## src/rtl/rx_demux_if.sv

```systemverilog
// Receive-side bundle of the multiplexed serial link: the incoming line plus
// the three demultiplexed channel outputs and status flags.
interface rx_demux_if #(
  parameter int BUFF_SIZE = 8
);
  logic                 rx;
  logic [BUFF_SIZE-1:0] data_out_ch_1;
  logic [BUFF_SIZE-1:0] data_out_ch_2;
  logic [BUFF_SIZE-1:0] data_out_ch_3;
  logic                 valid_ch_1;
  logic                 valid_ch_2;
  logic                 valid_ch_3;
  logic                 parity_err;
  logic                 frame_err;
  logic                 busy;

  modport slave (
    input  rx,
    output data_out_ch_1, data_out_ch_2, data_out_ch_3,
    output valid_ch_1, valid_ch_2, valid_ch_3,
    output parity_err, frame_err, busy
  );

  modport master (
    output rx,
    input  data_out_ch_1, data_out_ch_2, data_out_ch_3,
    input  valid_ch_1, valid_ch_2, valid_ch_3,
    input  parity_err, frame_err, busy
  );
endinterface

```

## src/rtl/rx_demux.sv

```systemverilog
// Serial receiver for the three-channel multiplexed line: deserializes
// start/chan/data/parity/stop frames and routes good payloads by channel tag.
module rx_demux #(
  parameter int BUFF_SIZE    = 8,
  parameter int CLKS_PER_BIT = 16
) (
  input logic       clk,
  input logic       rst,
  rx_demux_if.slave bus
);

  localparam int CW = $clog2(CLKS_PER_BIT);
  localparam int IW = $clog2(BUFF_SIZE + 1);
  localparam logic [CW-1:0] HALF_M1   = CW'(CLKS_PER_BIT / 2 - 1);
  localparam logic [CW-1:0] FULL_M1   = CW'(CLKS_PER_BIT - 1);
  localparam logic [IW-1:0] CHAN_LAST = IW'(1);
  localparam logic [IW-1:0] DATA_LAST = IW'(BUFF_SIZE - 1);

  typedef enum logic [2:0] {IDLE, START, CHAN, DATA, PARITY, STOP} state_t;

  state_t               state, state_n;
  logic                 rx_meta, rx_s, armed;
  logic [CW-1:0]        cnt;
  logic [IW-1:0]        idx;
  logic [1:0]           chan_sr;
  logic [BUFF_SIZE-1:0] data_sr;
  logic [BUFF_SIZE:0]   data_shift;
  logic                 par_bit;
  logic                 tick, done;
  logic                 bad_frame, bad_par, good;
  logic [BUFF_SIZE-1:0] data_1, data_2, data_3;
  logic                 valid_1, valid_2, valid_3, perr_q, ferr_q;

  always_ff @(posedge clk) begin
    if (rst) state <= IDLE;
    else     state <= state_n;
  end

  // tick marks a mid-bit sample point; done marks the stop-bit sample
  always_comb begin
    state_n = state;
    tick    = 1'b0;
    done    = 1'b0;
    case (state)
      IDLE:   if (armed && !rx_s) state_n = START;
      START:  if (cnt == HALF_M1) begin
                tick    = 1'b1;
                state_n = rx_s ? IDLE : CHAN;
              end
      CHAN:   if (cnt == FULL_M1) begin
                tick = 1'b1;
                if (idx == CHAN_LAST) state_n = DATA;
              end
      DATA:   if (cnt == FULL_M1) begin
                tick = 1'b1;
                if (idx == DATA_LAST) state_n = PARITY;
              end
      PARITY: if (cnt == FULL_M1) begin
                tick    = 1'b1;
                state_n = STOP;
              end
      STOP:   if (cnt == FULL_M1) begin
                tick    = 1'b1;
                done    = 1'b1;
                state_n = IDLE;
              end
      default: state_n = IDLE;
    endcase
  end

  // Framing problems take precedence over parity when a frame resolves
  assign bad_frame  = done && (!rx_s || (chan_sr == 2'b00));
  assign bad_par    = done && !bad_frame && ((^{chan_sr, data_sr}) != par_bit);
  assign good       = done && !bad_frame && !bad_par;
  assign data_shift = {rx_s, data_sr};

  always_ff @(posedge clk) begin
    if (rst) begin
      rx_meta <= 1'b0;
      rx_s    <= 1'b0;
      armed   <= 1'b0;
      cnt     <= '0;
      idx     <= '0;
      chan_sr <= '0;
      data_sr <= '0;
      par_bit <= 1'b0;
      data_1  <= '0;
      data_2  <= '0;
      data_3  <= '0;
      valid_1 <= 1'b0;
      valid_2 <= 1'b0;
      valid_3 <= 1'b0;
      perr_q  <= 1'b0;
      ferr_q  <= 1'b0;
    end else begin
      rx_meta <= bus.rx;
      rx_s    <= rx_meta;

      // Re-arm only once the line is seen high, so a held-low break cannot restart
      if (state == IDLE && rx_s) armed <= 1'b1;
      else if (done)             armed <= 1'b0;

      if (state == IDLE || tick) cnt <= '0;
      else                       cnt <= cnt + 1'b1;

      if (state == IDLE || (tick && state_n != state)) idx <= '0;
      else if (tick)                                   idx <= idx + 1'b1;

      if (tick && state == CHAN)   chan_sr <= {rx_s, chan_sr[1]};
      if (tick && state == DATA)   data_sr <= data_shift[BUFF_SIZE:1];
      if (tick && state == PARITY) par_bit <= rx_s;

      valid_1 <= good && (chan_sr == 2'd1);
      valid_2 <= good && (chan_sr == 2'd2);
      valid_3 <= good && (chan_sr == 2'd3);
      perr_q  <= bad_par;
      ferr_q  <= bad_frame;

      if (good && chan_sr == 2'd1) data_1 <= data_sr;
      if (good && chan_sr == 2'd2) data_2 <= data_sr;
      if (good && chan_sr == 2'd3) data_3 <= data_sr;
    end
  end

  assign bus.data_out_ch_1 = data_1;
  assign bus.data_out_ch_2 = data_2;
  assign bus.data_out_ch_3 = data_3;
  assign bus.valid_ch_1    = valid_1;
  assign bus.valid_ch_2    = valid_2;
  assign bus.valid_ch_3    = valid_3;
  assign bus.parity_err    = perr_q;
  assign bus.frame_err     = ferr_q;
  assign bus.busy          = (state != IDLE);

endmodule

```

## src/flat_wrapper.sv

```systemverilog
// flat-port wrapper written by rule: the top's interface ports become plain ports
module rx_demux_flat 
#(
  parameter int BUFF_SIZE    = 8,
  parameter int CLKS_PER_BIT = 16
)
  (clk, rst, bus_rx, bus_data_out_ch_1, bus_data_out_ch_2, bus_data_out_ch_3, bus_valid_ch_1, bus_valid_ch_2, bus_valid_ch_3, bus_parity_err, bus_frame_err, bus_busy);
  rx_demux_if #(.BUFF_SIZE(BUFF_SIZE)) bus_i ();
  input logic clk;
  input logic rst;
  input wire logic [$bits(bus_i.rx)-1:0] bus_rx;
  output wire logic [$bits(bus_i.data_out_ch_1)-1:0] bus_data_out_ch_1;
  output wire logic [$bits(bus_i.data_out_ch_2)-1:0] bus_data_out_ch_2;
  output wire logic [$bits(bus_i.data_out_ch_3)-1:0] bus_data_out_ch_3;
  output wire logic [$bits(bus_i.valid_ch_1)-1:0] bus_valid_ch_1;
  output wire logic [$bits(bus_i.valid_ch_2)-1:0] bus_valid_ch_2;
  output wire logic [$bits(bus_i.valid_ch_3)-1:0] bus_valid_ch_3;
  output wire logic [$bits(bus_i.parity_err)-1:0] bus_parity_err;
  output wire logic [$bits(bus_i.frame_err)-1:0] bus_frame_err;
  output wire logic [$bits(bus_i.busy)-1:0] bus_busy;
  assign bus_i.rx = bus_rx;
  assign bus_data_out_ch_1 = bus_i.data_out_ch_1;
  assign bus_data_out_ch_2 = bus_i.data_out_ch_2;
  assign bus_data_out_ch_3 = bus_i.data_out_ch_3;
  assign bus_valid_ch_1 = bus_i.valid_ch_1;
  assign bus_valid_ch_2 = bus_i.valid_ch_2;
  assign bus_valid_ch_3 = bus_i.valid_ch_3;
  assign bus_parity_err = bus_i.parity_err;
  assign bus_frame_err = bus_i.frame_err;
  assign bus_busy = bus_i.busy;
  rx_demux #(.BUFF_SIZE(BUFF_SIZE), .CLKS_PER_BIT(CLKS_PER_BIT)) u_core (.clk(clk), .rst(rst), .bus(bus_i));
endmodule
```

## config.mk

```make
export PLATFORM = ihp-sg13g2
export DESIGN_NAME = rx_demux_flat
export DESIGN_NICKNAME = d
export VERILOG_FILES = /design/src/rtl/rx_demux_if.sv /design/src/rtl/rx_demux.sv /design/src/flat_wrapper.sv
export SDC_FILE = /design/constraint.sdc
export NUM_CORES = 1
export LEC_CHECK = 0
export BUFFER_PORTS_ARGS = -buffer_cell sg13g2_buf_2
export CORE_UTILIZATION = 58
export CTS_BUF_LIST = sg13g2_buf_4 sg13g2_buf_8 sg13g2_buf_16
export DETAILED_ROUTE_END_ITERATION = 6
export GPL_ROUTABILITY_DRIVEN = 0
export PLACE_DENSITY = 0.81
export SLEW_MARGIN = 20
export SYNTH_ARGS = -nofsm -noshare
export SYNTH_HDL_FRONTEND = slang
export SYNTH_SLANG_ARGS = --single-unit
```

## constraint.sdc

```tcl
create_clock -name clk -period 2 [get_ports clk]
set_input_delay 0.1 -clock clk [delete_from_list [all_inputs] [get_ports clk]]
set_output_delay 0.1 -clock clk [all_outputs]
set_load 0.005 [all_outputs]
```

==> results of run 1 <==
[power breakdown]
group | total (mW) | switching [mW] | internal (mW)
combinational | 0.0615 | 0.0442 | 0.0172
sequential | 1.47 | 0.00581 | 1.46
clock | 0.387 | 0.218 | 0.169
[final cells by class]
| cell class | instances | share of cell area |
|---|---|---|
| Clock buffer | 9 | 0.0223 |
| Clock inverter | 2 | 0.00186 |
| Inverter | 11 | 0.0102 |
| Multi-Input combinational cell | 197 | 0.373 |
| Sequential cell | 54 | 0.452 |
| Tie cell | 54 | 0.0670 |
| Timing Repair Buffer | 50 | 0.0735 |
[logic make-up (layout without fill, tap and decap cells)]
logic type,count (synthesis),in the layout,synth area share
buf+inv,30,72,0.0526
flops,54,54,0.518
simple gates,121,121,0.220
xor+xnor,15,15,0.0426
mux,28,28,0.0995
other cells,1,54,0.00142
compound gates,33,33,0.0657
[per-stage QoR]
step,hold slack [ns],utilization,cell area [um2],worst slack (ns),power (mW)
2_1_floorplan,0.190,-,5490,0.636,1.53
3_3_place_gp,0.249,0.674,5700,0.532,1.55
3_5_place_dp,0.254,0.674,5700,0.462,1.55
4_1_cts,0.0140,0.691,5840,0.456,1.93
5_1_grt,0.0629,0.693,5850,0.376,1.98
6_report,0.0631,0.693,5850,0.447,1.92
[cell usage after synthesis, types with 5 or more instances]
library cell / number
nand2_1: 18
nor2b_1: 40
a21oi_1: 14
o21ai_1: 9
inv_1: 11
nor3_1: 14
xnor2_1: 12
nand2b_1: 14
mux2_1: 28
buf_1: 10
dfrbpq_1: 54
nand3_1: 10
and4_1: 5
nor2_1: 5
[routing by layer]
metal / GRT usage / vias to the layer above / part of all wire
Metal1: - / 1138 / -
Metal2: 0.175 / 913 / 0.55
Metal3: 0.110 / 37 / 0.43
Metal4: 0 / 0 / 0.018
Metal5: 0 / - / 0
[what timing repair did]
action,CTS,global route
setup buffers,0,0
gates resized for setup,0,0
endpoints found under the hold margin,0,1
hold buffers,0,1
[path summary, 6_finish.rpt]
check                  from                          end  slack (ns)  depth (start not counted)
max           u_core.cnt[0]  u_core.bus.data_out_ch_3[6]        0.45                          5
max reg2reg   u_core.cnt[0]  u_core.bus.data_out_ch_3[6]        0.45                          5
min reg2reg  u_core.rx_meta                  u_core.rx_s        0.25                          1
min                     rst            u_core.data_sr[0]        0.06                          2
[critical path: stages, from the launching register on]
cell	delay, ns
dfrbpq_1	0.25
and4_1	0.26
and4_1	0.26
and4_1	0.19
mux2_1	0.26
mux2_1	0.22
[flip-flops by register name (all words and copies together), names as in the netlist, 2 cells and up]
name,cells
u_core.state,3
u_core.idx,4
u_core.bus.data_out_ch_1,8
u_core.bus.data_out_ch_2,8
u_core.cnt,4
u_core.data_sr,8
u_core.bus.data_out_ch_3,8
u_core.chan_sr,2
[cell usage in the layout (no fill, tap or decap), types with 10 or more instances in the layout]
cell type,count
mux2_1,28
xnor2_1,12
buf_2,32
dfrbpq_1,54
a21oi_1,14
nor2b_1,40
inv_1,13
nand3_1,10
nand2b_1,14
nor3_1,14
buf_1,17
tiehi,54
nand2_1,18
==> impl_metrics.toml, run 1 <==
[synth]
avgSynthCellArea_um2 = 18.1
synth_area_um2 = 5110
ys_seq_elements = 54
syn_inst = 282
ys_seq_area_frac = 0.518
synthDistinctLibCells = 30
yosys.area.top_type = "dfrbpq_1"
synth.top_cells.by_area = "dfrbpq_1, mux2_1, nor2b_1, xnor2_1, nand2_1"
ys.flop_type = "dfrbpq_1"
yosysWarnings = 1
synth_top_area_frac = 0.518

[critical_path]
cp-start-kind = "register"
endpoint_kind = "register"
arrival_ns = 1.66
critPathKind = "register to register"
path_max_fanout = 8
worst-endpoint-required_ns = 2.11

[timing]
hold_viol = 0
fin_crit_ns = 1.55
slew-limit-headroom = 0.856
fmax_ghz = 0.644
finalClockSkew_ns = 0.00917
period_share = 0.777
finalSetupViolations = 0
rsz0062_at_grt = "no"
slew_viol_final = 0
drv_fanout = 0
tightest_slew_ns = 0.362
timing.setup.tns_ns = 0

[grt]
grt_pass1_wl_mm = 13.1
grt_start_max_net_pins = 9
grt_antenna_before_repair = 0
grt_pass1_vias = 2226
grt-ovfl-total = 0
grtUsageTotal = 0.0696

[floorplan]
pin_count = 33
nWellTaps = 0
initial_utilization = 0.604
dieArea_um2 = 16600
die_h_um = 129
fp-row-count = 24
fp.coreArea_um2 = 8450
dieWidth_um = 129

[cts]
insertion_delay_ns = 0.23
clock_sinks = 54
clock-root-buffer = "buf_4"
cts_made_buffers = 9
cts_max_level = 3
cts_tree = "done"
clock_path_buffers = 2
clk_pin_slew_ns = 0.05

[routing]
viasPerCell = 5.54
ant_nets = 0
metal4_length_um = 143
wl_metal3_mm = 3.40
drt-metal2-wl_mm = 4.36
totalWireLength_mm = 7.91
wire_per_inst_um = 21.0
drc = 0
num_vias = 2088
drtIter0Drc = 144
first_pass_iters = 4

[status]
status = "finished, final reports clean"

[finish]
ff_latch_area_um2 = 2650
drive_gt1_frac = 0.114
stdcell_count = 377
fillers = 420
synthToLayoutAreaGrowth_pct = 14.6
multi_input_area_um2 = 2180
fin_nets = 380
diodes = 0

[placement]
dp_cells = 365
port_buffers = 32
place_hpwl_mm = 6.21

[power]
power.density_nw_per_um2 = 328
vdd_ir_drop_max_mv = 3.10
leakagePower_nw = 185

[worst_hold_path]
hold_path_class = "primary input to register"

[job]
cap_violations = 0
(Power assumes the default switching activity.)
==> run 2: changes to the inputs <==
--- a/config.mk
+++ b/config.mk
@@ -6,11 +6,11 @@
 export NUM_CORES = 1
 export LEC_CHECK = 0
 export BUFFER_PORTS_ARGS = -buffer_cell sg13g2_buf_2
-export CORE_UTILIZATION = 58
+export CORE_UTILIZATION = 53
 export CTS_BUF_LIST = sg13g2_buf_4 sg13g2_buf_8 sg13g2_buf_16
 export DETAILED_ROUTE_END_ITERATION = 6
 export GPL_ROUTABILITY_DRIVEN = 0
-export PLACE_DENSITY = 0.81
+export PLACE_DENSITY = 0.78
 export SLEW_MARGIN = 20
 export SYNTH_ARGS = -nofsm -noshare
 export SYNTH_HDL_FRONTEND = slang
==> constraint.sdc (replaced) <==
create_clock -name clk -period 1.3 [get_ports clk]
set_input_delay 0.065 -clock clk [delete_from_list [all_inputs] [get_ports clk]]
set_output_delay 0.065 -clock clk [all_outputs]
set_load 0.005 [all_outputs]
==> impl_metrics.toml, run 2 (synthesized netlist as in run 1, its figures left out) <==
[floorplan]
pin_count = 33
fp.coreArea_um2 = 9210
fp-row-count = 25
dieWidth_um = 133
nWellTaps = 0
die_h_um = 133
initial_utilization = 0.554
dieArea_um2 = 17700

[power]
power.density_nw_per_um2 = 484
leakagePower_nw = 219
vdd_ir_drop_max_mv = 3.15

[timing]
timing.setup.tns_ns = 0
finalSetupViolations = 0
finalClockSkew_ns = 0.00597
fin_crit_ns = 1.25
fmax_ghz = 0.797
period_share = 0.965
slew-limit-headroom = 0.888
tightest_slew_ns = 0.282
drv_fanout = 0
rsz0062_at_grt = "yes"
hold_viol = 0
slew_viol_final = 0

[routing]
drtIter0Drc = 130
num_vias = 2163
top_layer_used = "Metal5"
metal4_length_um = 188
viasPerCell = 5.17
wire_per_inst_um = 19.9
drc = 0
drt-metal2-wl_mm = 4.59
first_pass_iters = 4
ant_nets = 0
totalWireLength_mm = 8.33
wl_metal3_mm = 3.53

[cts]
cts_max_level = 3
clock_sinks = 54
insertion_delay_ns = 0.23
cts_tree = "done"
cts_made_buffers = 9
clock_path_buffers = 2
clock-root-buffer = "buf_4"
clk_pin_slew_ns = 0.05

[critical_path]
cp-start-kind = "register"
crit_buf_inv = 0
arrival_ns = 1.37
endpoint_kind = "register"
critPathKind = "register to register"
cp_top_family = "simple AND/OR/NAND/NOR gates"
path_cells = "and4_1 -> and4_2 -> nand3_1 -> mux2_2 -> mux2_1"
cpMaxStageDelayCell = "mux2_2"
worst-endpoint-required_ns = 1.41
r2r_cells = 5
rrSetupSlack_ns = 0.05
slowest_delay_ns = 0.26
reg2reg_to = "u_core.bus.data_out_ch_2[7]"
rr_startpoint = "u_core.cnt[2]"
path_max_fanout = 8

[finish]
fin_nets = 416
final_common_cell = "tiehi"
ff_latch_area_um2 = 2660
multi_input_area_um2 = 2200
diodes = 0
fin_area_um2 = 6220
layout_common_cells = "tiehi, dfrbpq_1, buf_1, nor2b_1, buf_2"
drive_gt1_frac = 0.151
fillers = 437
synthToLayoutAreaGrowth_pct = 21.9
stdcell_count = 418

[grt]
grt_start_max_net_pins = 9
grt-ovfl-total = 0
grt_pass1_vias = 2202
grt_pass1_wl_mm = 13.2
grtUsageTotal = 0.0656
grt_antenna_before_repair = 0

[worst_hold_path]
hold_path_class = "register to register"
worstHoldPathCells = 1
hold_end = "u_core.rx_s"
hp-start = "u_core.rx_meta"

[job]
cap_violations = 0

[status]
status = "finished, final reports clean"

[placement]
dp_cells = 386
place_hpwl_mm = 6.42
port_buffers = 32
post_dp_cell_area_um2 = 5880
==> run 2: cell types whose count changed in the layout (fill, tap and decap cells not counted), sizes merged <==
cell and change:
buf +34, dlygate4sd3 +2, inv +5
==> run 2: where the power goes <==
part | internal (mW) | total, mW | switching (mW)
Combinational | 0.0374 | 0.110 | 0.0723
Clock | 0.272 | 0.637 | 0.365
Sequential | 2.25 | 2.26 | 0.00961
Total | 2.56 | 3.01 | 0.447
==> run 2: worst max-delay path by stage <==
stage	cells after the start	from	to	slack, ns
after floorplan	9	u_core.cnt[3]	u_core.bus.data_out_ch_3[0]	0.01
after global placement	5	u_core.data_sr[2]	u_core.bus.data_out_ch_1[1]	0.01
after detailed placement	5	u_core.data_sr[2]	u_core.bus.data_out_ch_2[7]	-0.06
after CTS	6	u_core.data_sr[0]	u_core.bus.data_out_ch_3[2]	0.004
after global routing	6	u_core.cnt[0]	u_core.bus.data_out_ch_3[3]	-0.03
final	5	u_core.cnt[2]	u_core.bus.data_out_ch_2[7]	0.05
==> run 2: area by class of cell <==
| type | count | area share |
|---|---|---|
| clock buffer | 9 | 0.0210 |
| inverter | 11 | 0.00962 |
| timing repair buffer | 86 | 0.118 |
| clock inverter | 7 | 0.00612 |
| tie | 54 | 0.0630 |
| sequential | 54 | 0.428 |
| multi-input combinational | 197 | 0.354 |
==> run 2: what timing repair did <==
action                                  4_1_cts  5_1_grt
setup buffers                                 1       12
hold buffers                                  3        0
pin swaps                                     1        6
hold endpoints to repair                      2        0
endpoints found under the setup margin       21       38
resized for setup                             5        7
==> run 2: metrics by stage <==
stage	hold slack (ns)	util	power [mW]	setup WS, ns
2_1_floorplan	0.155	-	2.36	0.00978
3_3_place_gp	0.218	0.638	2.39	0.0114
3_5_place_dp	0.221	0.638	2.39	-0.0591
4_1_cts	0.268	0.664	3.02	0.00363
5_1_grt	0.280	0.676	3.10	-0.0312
6_report	0.265	0.676	3.01	0.0453
==> run 2: metal layers <==
| metal | GRT usage | up-vias |
|---|---|---|
| Metal1 | - | 1219 |
| Metal3 | 0.101 | 38 |
| Metal4 | 0 | 2 |
| Metal5 | 0 | - |
| Metal2 | 0.170 | 904 |
==> run 3: changes to the inputs <==
--- a/config.mk
+++ b/config.mk
@@ -5,12 +5,11 @@
 export SDC_FILE = /design/constraint.sdc
 export NUM_CORES = 1
 export LEC_CHECK = 0
-export BUFFER_PORTS_ARGS = -buffer_cell sg13g2_buf_2
-export CORE_UTILIZATION = 53
+export CORE_UTILIZATION = 35
 export CTS_BUF_LIST = sg13g2_buf_4 sg13g2_buf_8 sg13g2_buf_16
 export DETAILED_ROUTE_END_ITERATION = 6
+export DONT_BUFFER_PORTS = 1
 export GPL_ROUTABILITY_DRIVEN = 0
-export PLACE_DENSITY = 0.78
 export SLEW_MARGIN = 20
 export SYNTH_ARGS = -nofsm -noshare
 export SYNTH_HDL_FRONTEND = slang
==> impl_metrics.toml, run 3 (synthesized netlist as in run 1, its figures left out) <==
[status]
status = "complete, but fails checks"
failed_checks = "negative hold slack"

[routing]
viasPerCell = 5.51
ant_nets = 0
totalWireLength_mm = 8.71
num_vias = 2122
drc = 0
wire_per_inst_um = 22.6
first_pass_iters = 4
drtIter0Drc = 118

[job]
cap_violations = 0

[power]
leakagePower_nw = 529
p_clk_frac = 0.216
pwr-share-seq = 0.752
netSwitchingFraction = 0.150
power.density_nw_per_um2 = 503
power.switching_mw = 0.450
internal-power_mw = 2.56
pwr-share-comb = 0.032
vdd_ir_drop_max_mv = 9.88

[timing]
rsz0062_at_grt = "yes"
timing.hold.ws_ns = -0.00801
tightest_slew_ns = 0.251
drv_fanout = 0
fin_crit_ns = 1.27
slew-limit-headroom = 0.900
slew_viol_final = 0
fmax_ghz = 0.790
hold_viol = 15
finalClockSkew_ns = 0.00789
period_share = 0.973
finalSetupViolations = 0

[grt]
grt_antenna_before_repair = 0
grt_pass1_wl_mm = 13.9
grt_start_max_net_pins = 35
grtUsageTotal = 0.0504
grt-ovfl-total = 0
grt_pass1_vias = 2147

[critical_path]
slowest_delay_ns = 0.19
cp-start-kind = "register"
path_cells = "and4_1 -> and4_2 -> buf_1 -> nand3_1 -> mux2_1 -> buf_8 -> mux2_1"
cp.depth = 7
r2r_cells = 7
crit_buf_inv = 2
worst-endpoint-required_ns = 1.42
endpoint_kind = "register"
arrival_ns = 1.38
critPathKind = "register to register"
cp_top_family = "simple AND/OR/NAND/NOR gates"
rrSetupSlack_ns = 0.03
path_max_fanout = 6
crit_top_cell = "mux2_1"
cpMaxStageDelayCell = "dfrbpq_2"

[floorplan]
dieArea_um2 = 24300
nWellTaps = 0
die_h_um = 156
dieWidth_um = 156
fp.coreArea_um2 = 14100
fp-row-count = 31
initial_utilization = 0.362
pin_count = 33

[worst_hold_path]
worstHoldPathCells = 2
hold_path_class = "primary input to register"

[placement]
port_buffers = 0
post_dp_cell_area_um2 = 5560
place_hpwl_mm = 6.15

[finish]
final_common_cell = "tiehi"
fillers = 868
layout_common_cells = "tiehi, dfrbpq_1, nor2b_1, buf_1, mux2_1"
synthToLayoutAreaGrowth_pct = 16.9
finish.utilization = 0.423
fin_area_um2 = 5970
diodes = 0
fin_nets = 383
drive_gt1_frac = 0.0779

[cts]
cts_max_level = 3
clock_sinks = 54
insertion_delay_ns = 0.24
clk_pin_slew_ns = 0.05
cts_tree = "done"
clock_path_buffers = 2
clock-root-buffer = "buf_4"
cts_made_buffers = 9
==> run 3: changes by cell type in the layout (fill, tap and decap cells not counted) <==
| cell | before | now |
|---|---|---|
| nor4_2 | 0 | 2 |
| dlygate4sd3_1 | 3 | 4 |
| buf_1 | 44 | 39 |
| dfrbpq_1 | 46 | 51 |
| nor4_1 | 4 | 2 |
| mux2_1 | 26 | 27 |
| buf_8 | 1 | 2 |
| dfrbpq_2 | 8 | 3 |
| buf_4 | 9 | 10 |
| buf_2 | 38 | 7 |
| mux2_2 | 2 | 1 |
==> run 3: what timing repair did <==
action,CTS,global route
hold endpoints to repair,23,1
resized for setup,2,11
endpoints found under the setup margin,21,42
hold buffers,3,1
setup buffers,1,10
pin swaps,0,7
==> run 3: metal layers <==
metal   wire length, um  up-vias  track usage
Metal5                0        -            0
Metal3             3690       36       0.0791
Metal2             4870      936        0.128
Metal4              144        0            0
Metal1                -     1150            -
==> run 3: power by group through the flow <==
| stage | logic, mW | clock network [mW] | registers (mW) |
|---|---|---|---|
| 4_1_cts | 0.0866 | 0.676 | 2.26 |
| 2_1_floorplan | 0.0703 | 0 | 2.29 |
| 3_5_place_dp | 0.0733 | 0 | 2.29 |
| 6_report | 0.0972 | 0.650 | 2.26 |
| 3_3_place_gp | 0.0722 | 0 | 2.29 |
| 5_1_grt | 0.112 | 0.735 | 2.25 |
==> run 3: cell type report <==
type                            instances  area (um2)  share of cell area
Clock buffer                            9         131              0.0219
Clock inverter                          7        38.1             0.00638
Inverter                               11        59.9              0.0100
Multi-Input combinational cell        197        2220               0.373
Sequential cell                        54        2650               0.444
Tie cell                               54         392              0.0657
Timing Repair Buffer                   53         474              0.0793
==> run 3: worst paths after layout <==
check,to,from
max,u_core.bus.data_out_ch_2[6],u_core.cnt[1]
min,u_core.bus.data_out_ch_2[1],rst
max reg2reg,u_core.bus.data_out_ch_2[6],u_core.cnt[1]
min reg2reg,u_core.rx_s,u_core.rx_meta
==> run 3: stage by stage <==
step / hold slack (ns) / power (mW) / cells / TNS [ns] / setup slack, ns
floorplan: 0.155 / 2.36 / 335 / 0 / 0.00978
global placement: 0.152 / 2.36 / 351 / 0 / 0.00797
detailed placement: 0.152 / 2.37 / 351 / -0.199 / -0.0275
CTS: 0.00549 / 3.02 / 371 / 0 / 0.000587
global route: 0.00285 / 3.10 / 385 / -0.827 / -0.0488
finish: -0.00801 / 3.01 / 385 / 0 / 0.0346
